==> config.mk <==
export PLATFORM = ihp-sg13g2
export DESIGN_NAME = sseg_scan_driver
export DESIGN_NICKNAME = d
export VERILOG_FILES = /design/src/rtl/sseg_pkg.sv /design/src/rtl/sseg_scan_driver_hex_to_sseg.sv /design/src/rtl/sseg_scan_driver.sv
export SDC_FILE = /design/constraint.sdc
export NUM_CORES = 1
export LEC_CHECK = 0
export ABC_CLOCK_PERIOD_IN_PS = 3600
export BUFFER_PORTS_ARGS = -buffer_cell sg13g2_buf_2
export CAP_MARGIN = 20
export CORE_UTILIZATION = 24
export DETAILED_ROUTE_END_ITERATION = 12
export PLACE_DENSITY = 0.52
export RECOVER_POWER = 25
export SLEW_MARGIN = 20
export SYNTH_ARGS = -nofsm -noshare
export SYNTH_HDL_FRONTEND = slang
export SYNTH_SLANG_ARGS = --single-unit
==> constraint.sdc <==
create_clock -name clk -period 3.6 [get_ports clk]
set_input_delay 0.36 -clock clk [delete_from_list [all_inputs] [get_ports clk]]
set_output_delay 0.36 -clock clk [all_outputs]
set_load 0.05 [all_outputs]
==> src/rtl/sseg_pkg.sv <==
// Shared constants and types for the seven-segment scan driver.
// Segment patterns are active-low {g,f,e,d,c,b,a}; anodes are active-low.
// Pure declarations, no logic.
package sseg_pkg;

  // Index of the digit currently being scanned, 0 = rightmost.
  typedef logic [1:0] digit_idx_t;

  localparam logic [6:0] SEG_0 = 7'b1000000;
  localparam logic [6:0] SEG_1 = 7'b1111001;
  localparam logic [6:0] SEG_2 = 7'b0100100;
  localparam logic [6:0] SEG_3 = 7'b0110000;
  localparam logic [6:0] SEG_4 = 7'b0011001;
  localparam logic [6:0] SEG_5 = 7'b0010010;
  localparam logic [6:0] SEG_6 = 7'b0000010;
  localparam logic [6:0] SEG_7 = 7'b1111000;
  localparam logic [6:0] SEG_8 = 7'b0000000;
  localparam logic [6:0] SEG_9 = 7'b0010000;
  localparam logic [6:0] SEG_A = 7'b0001000;
  localparam logic [6:0] SEG_B = 7'b0000011;
  localparam logic [6:0] SEG_C = 7'b1000110;
  localparam logic [6:0] SEG_D = 7'b0100001;
  localparam logic [6:0] SEG_E = 7'b0000110;
  localparam logic [6:0] SEG_F = 7'b0001110;

  // All segments dark, all digits disabled.
  localparam logic [6:0] SEG_BLANK = 7'h7F;
  localparam logic [3:0] AN_OFF    = 4'hF;

endpackage

==> src/rtl/sseg_scan_driver_hex_to_sseg.sv <==
// Hex nibble to seven-segment pattern decoder (full 0-F set).
// Latency: combinational, zero cycles.
// Backpressure: none, pure function of the input nibble.
module hex_to_sseg
  import sseg_pkg::*;
(
  input  logic [3:0] i_nibble,
  output logic [6:0] o_seg
);

  // Lookup of the active-low segment pattern for the nibble.
  always_comb begin
    o_seg = SEG_BLANK;
    case (i_nibble)
      4'h0: o_seg = SEG_0;
      4'h1: o_seg = SEG_1;
      4'h2: o_seg = SEG_2;
      4'h3: o_seg = SEG_3;
      4'h4: o_seg = SEG_4;
      4'h5: o_seg = SEG_5;
      4'h6: o_seg = SEG_6;
      4'h7: o_seg = SEG_7;
      4'h8: o_seg = SEG_8;
      4'h9: o_seg = SEG_9;
      4'hA: o_seg = SEG_A;
      4'hB: o_seg = SEG_B;
      4'hC: o_seg = SEG_C;
      4'hD: o_seg = SEG_D;
      4'hE: o_seg = SEG_E;
      4'hF: o_seg = SEG_F;
      default: o_seg = SEG_BLANK;
    endcase
  end

endmodule

==> src/rtl/sseg_scan_driver.sv <==
// Four-digit multiplexed seven-segment driver with frame-stable snapshot.
// Latency: outputs lag the digit index by one cycle; first digit lit on edge 2 after reset.
// Backpressure: none; free-running scan, inputs sampled only at snapshot load.
module sseg_scan_driver
  import sseg_pkg::*;
#(
  parameter int REFRESH_DIV = 100000
) (
  input  logic        clk,
  input  logic        reset,
  input  logic [31:0] display_value,
  input  logic        half_sel,
  input  logic        blank_en,
  output logic [6:0]  sseg_cathode,
  output logic [3:0]  sseg_anode,
  output logic        frame_tick
);

  localparam int PW = (REFRESH_DIV > 2) ? $clog2(REFRESH_DIV) : 1;
  localparam logic [PW-1:0] P_LAST = PW'(REFRESH_DIV - 1);

  logic [PW-1:0] r_presc;
  digit_idx_t    r_idx;
  logic [15:0]   r_snap;
  logic          r_blank;
  logic          r_pending;
  logic          r_load_d;
  logic          r_frame_tick;
  logic [3:0]    r_anode;
  logic [6:0]    r_cathode;

  logic          w_tick;
  logic          w_load;
  logic [15:0]   w_half;
  logic [3:0]    w_nibble;
  logic [6:0]    w_seg;
  logic          w_digit_blank;
  logic [3:0]    w_anode_on;

  // The prescaler is frozen until the first snapshot exists, so digit 0
  // gets its full slot starting from the first lit cycle.
  assign w_tick = !r_pending && (r_presc == P_LAST);
  assign w_load = r_pending || (w_tick && (r_idx == 2'd3));
  assign w_half = half_sel ? display_value[31:16] : display_value[15:0];
  assign w_anode_on = ~(4'b0001 << r_idx);

  // Select the snapshot nibble for the digit being scanned.
  always_comb begin
    w_nibble = r_snap[3:0];
    case (r_idx)
      2'd1: w_nibble = r_snap[7:4];
      2'd2: w_nibble = r_snap[11:8];
      2'd3: w_nibble = r_snap[15:12];
      default: w_nibble = r_snap[3:0];
    endcase
  end

  // Leading-zero blanking: a digit is dark when it and every digit above it are zero; digit 0 always shows.
  always_comb begin
    w_digit_blank = 1'b0;
    case (r_idx)
      2'd1: w_digit_blank = (r_snap[15:4] == 12'h000);
      2'd2: w_digit_blank = (r_snap[15:8] == 8'h00);
      2'd3: w_digit_blank = (r_snap[15:12] == 4'h0);
      default: w_digit_blank = 1'b0;
    endcase
    w_digit_blank = w_digit_blank && r_blank;
  end

  hex_to_sseg u_hex_to_sseg (
    .i_nibble (w_nibble),
    .o_seg    (w_seg)
  );

  // Prescaler and digit index advance.
  always_ff @(posedge clk or negedge reset) begin
    if (!reset) begin
      r_presc <= '0;
      r_idx   <= 2'd0;
    end else if (!r_pending) begin
      r_presc <= w_tick ? '0 : r_presc + PW'(1);
      if (w_tick) begin
        r_idx <= r_idx + 2'd1;
      end
    end
  end

  // Snapshot latch: once after reset release, then at every frame wrap.
  always_ff @(posedge clk or negedge reset) begin
    if (!reset) begin
      r_snap    <= 16'h0000;
      r_blank   <= 1'b0;
      r_pending <= 1'b1;
    end else if (w_load) begin
      r_snap    <= w_half;
      r_blank   <= blank_en;
      r_pending <= 1'b0;
    end
  end

  // Frame pulse delayed two stages so it coincides with digit 0 appearing.
  always_ff @(posedge clk or negedge reset) begin
    if (!reset) begin
      r_load_d     <= 1'b0;
      r_frame_tick <= 1'b0;
    end else begin
      r_load_d     <= w_load;
      r_frame_tick <= r_load_d;
    end
  end

  // Registered pad drivers; dark while no snapshot has been taken yet.
  always_ff @(posedge clk or negedge reset) begin
    if (!reset) begin
      r_anode   <= AN_OFF;
      r_cathode <= SEG_BLANK;
    end else if (r_pending || w_digit_blank) begin
      r_anode   <= AN_OFF;
      r_cathode <= SEG_BLANK;
    end else begin
      r_anode   <= w_anode_on;
      r_cathode <= w_seg;
    end
  end

  assign sseg_anode   = r_anode;
  assign sseg_cathode = r_cathode;
  assign frame_tick   = r_frame_tick;

endmodule

==> results.md <==
* Status: finished clean
* Final setup TNS at 0 ns
* CP max stage cell: dfrbpq_1
* Metal4 Use GR at 0
* Initial antenna violation count at 0
* Seq pwr share at 0.701
* Sequential share of the synthesized area at 0.545
* H-tree levels at 3
* Cell Chain, Critical Path: and4_1, nand3_1, nor4_1, nand2b_1, buf_1, mux2_2
* Most frequent cell after synthesis: dfrbpq_1
* Die Y at 172 µm
* Crit path DAT at 1.68 ns
* Yosys top cell area share at 0.545
* CTS buffer count at 9
* CP max FO at 8
* Peak VDD IR at 1.53 mV
* Core ar. at 18,000 µm²
* DRT antenna net count at 0
* Clk sink count at 50
* Vias after detailed routing at 1,605
* Final Hold Vio Count at 0
* Rows at 35
* DRC viols at 0
* Final setup violation count at 0
* Post-Syn Instances at 215
* RSZ-0062 raised after global routing: no
* Vias in the first global route at 1,856
* Pwr dens at 245 nW/µm²
* CTS resizes at 0
* WL final at 7.08 mm
* Distinct cells, synth at 30
* Relative slew slack at 0.887
* Metal3 GRT Util at 0.0653
* Min-delay worst type: reg2reg
* P_leak at 828 nW
* Internal power at 0.00101 W
* Max-Cap Viols at 0
* Synth top area cells: dfrbpq_1 54%, mux2_1 11%, xnor2_1 3.9%
* Via density at 5.63
* Worst Path Required at 3.72 ns
* Max Root-Sink Buffers at 2
* Ant diodes at 0
* Layout cell share with drive strength beyond 1 at 0.225
* Sw frac at 0.186
* Fmax achieved at 0.641 GHz
* Post-CTS Hold Buffers at 0
* CP Capture Type: flip-flop
* Minimum clock period at 1.56 ns
* Mapped Area at 4500 µm²
* Ys flop type: dfrbpq_1
* Comb pwr share at 0.121
* HPWL reported at the end of detailed placement at 5.53 mm
* Root Buffer: buf_4
* Die X at 172 µm
* # nets final at 317
* Placed cells at 270
* Post CTS Setup Buffer Count at 0
* Largest net degree at the start of global routing at 9
* Syn Nets at 251
* Worst path max stage delay at 0.24 ns
* CTS clock-pin slew for the worst setup and hold paths at 0.05 ns
* Worst Tran Pin Value at 0.284 ns
* DR WL/cell at 24.8 µm
* Grt total ovfl at 0
* Die footprint at 29,500 µm²
* Max-fanout violation count at 0
* Input/output buffers at 47
* Area growth from synthesis to layout at 13.0%
* Initial DRC Count at 72
* Clk Latency, worst-skew pair at 0.24 ns
* Global-route wire length before repair at 11.3 mm
* Cell taking the most area after synthesis: dfrbpq_1
* Hold_ws at 0.211 ns
* DRT Pass-1 Iters at 3
* Clock power share at 0.177
* GRT Overall Usage at 0.0343
* Tap cells at 0
* Initial Util at 0.249
* TritonCTS clock tree: built
* Gpl congestion at 0.534
* Avg Inst Size Synth at 20.9 µm²
* Tcrit/Tclk final at 0.433
* # IOs at 48
* Commonest cells post-synth: 50 x dfrbpq_1, 27 x mux2_1, 16 x inv_1, 13 x nand2_1, 12 x xnor2_1
* Synth Register Bits at 50
* Final non-filler cell total at 285
* P_sw at 0.000231 W
* Critical path type: reg2reg
* Layout Utilization at 0.282
* Ys Warns at 1
* GR Layer Usage Metal2 at 0.0722
* Worst Skew at 0.00636 ns
* Total design power at 0.00124 W
* GRT busiest layer: Metal2
* Setup crit start kind: flip-flop
* Final Max Slew Viols at 0
==> layer usage <==
layer | vias up | routed length (µm)
Metal1 | 909 | -
Metal2 | 694 | 3470
Metal3 | 2 | 3600
Metal4 | 0 | 17
Metal5 | - | 0
==> power groups by stage <==
stage / logic, W / clock network (W) / registers, W
floorplan: 0.000112 / 0 / 0.000871
finish: 0.000151 / 0.000220 / 0.000871
CTS: 0.000154 / 0.000229 / 0.000872
global route: 0.000165 / 0.000249 / 0.000877
detailed placement: 0.000152 / 0 / 0.000881
global placement: 0.000151 / 0 / 0.000880
==> path summary, 6_finish.rpt <==
path                                       start                   endpoint  slack [ns]  cells after the start
min in group asynchronous                  reset  sseg_cathode[2]$_DFF_PN1_        0.39                      1
setup reg to reg           r_pending$_DFFE_PN1P_      r_snap[0]$_DFFE_PN0P_        2.04                      6
hold / removal                r_load_d$_DFF_PN0_       frame_tick$_DFF_PN0_        0.21                      0
setup / recovery           r_pending$_DFFE_PN1P_      r_snap[0]$_DFFE_PN0P_        2.04                      6
hold reg to reg               r_load_d$_DFF_PN0_       frame_tick$_DFF_PN0_        0.21                      0
max in group asynchronous                  reset     r_presc[4]$_DFFE_PN0N_        2.47                      4
==> metrics by stage <==
stage / instance area [µm²] / setup WS, ns
2_1_floorplan: 4500 / 2.32
3_3_place_gp: 4920 / 2.08
3_5_place_dp: 4920 / 2.04
4_1_cts: 5080 / 2.01
5_1_grt: 5080 / 1.89
6_report: 5080 / 2.04
==> registers in the layout, summed over array words and instances, names as in the netlist <==
name / count
frame_tick: 1
r_blank: 1
r_idx: 2
r_load_d: 1
r_pending: 1
r_presc: 17
r_snap: 16
sseg_anode: 4
sseg_cathode: 7
==> layout by cell type, fill, tap and decap left out, types with 4 or more instances in the layout <==
master,instances
a21oi_1,5
buf_1,19
buf_2,46
buf_4,9
dfrbpq_1,50
inv_1,22
mux2_1,27
mux2_2,8
mux4_1,4
nand2_1,13
nand2b_1,7
nand3_1,5
nor2_1,11
nor2b_1,6
nor3_1,10
nor4_1,4
o21ai_1,4
xnor2_1,12
xor2_1,6
==> kinds of logic (layout without fill, tap and decap cells) <==
logic type	count (synthesis)	after routing	share of synthesized area
other cells	1	1	0.00161
simple gates	70	70	0.143
buf+inv	26	96	0.0492
xor+xnor	18	18	0.0581
mux	39	39	0.178
compound gates	11	11	0.0246
flops	50	50	0.545
==> cell type report <==
class                   instances  area (µm²)
fillers                      1220       13000
inverters                      16        87.1
tie cells                       1        7.26
repair buffers                 65         555
clock inverters                 6        32.7
flip-flops and latches         50        2450
clock buffers                   9         131
multi-input cells             138        1820
==> critical path, delay by kind of cell, from the launching register on <==
kind,cells,cell delay (ns)
flops,1,0.24
buf+inv,1,0.22
simple gates,4,0.75
mux,1,0.22
Power figures use the tool's default switching activity.
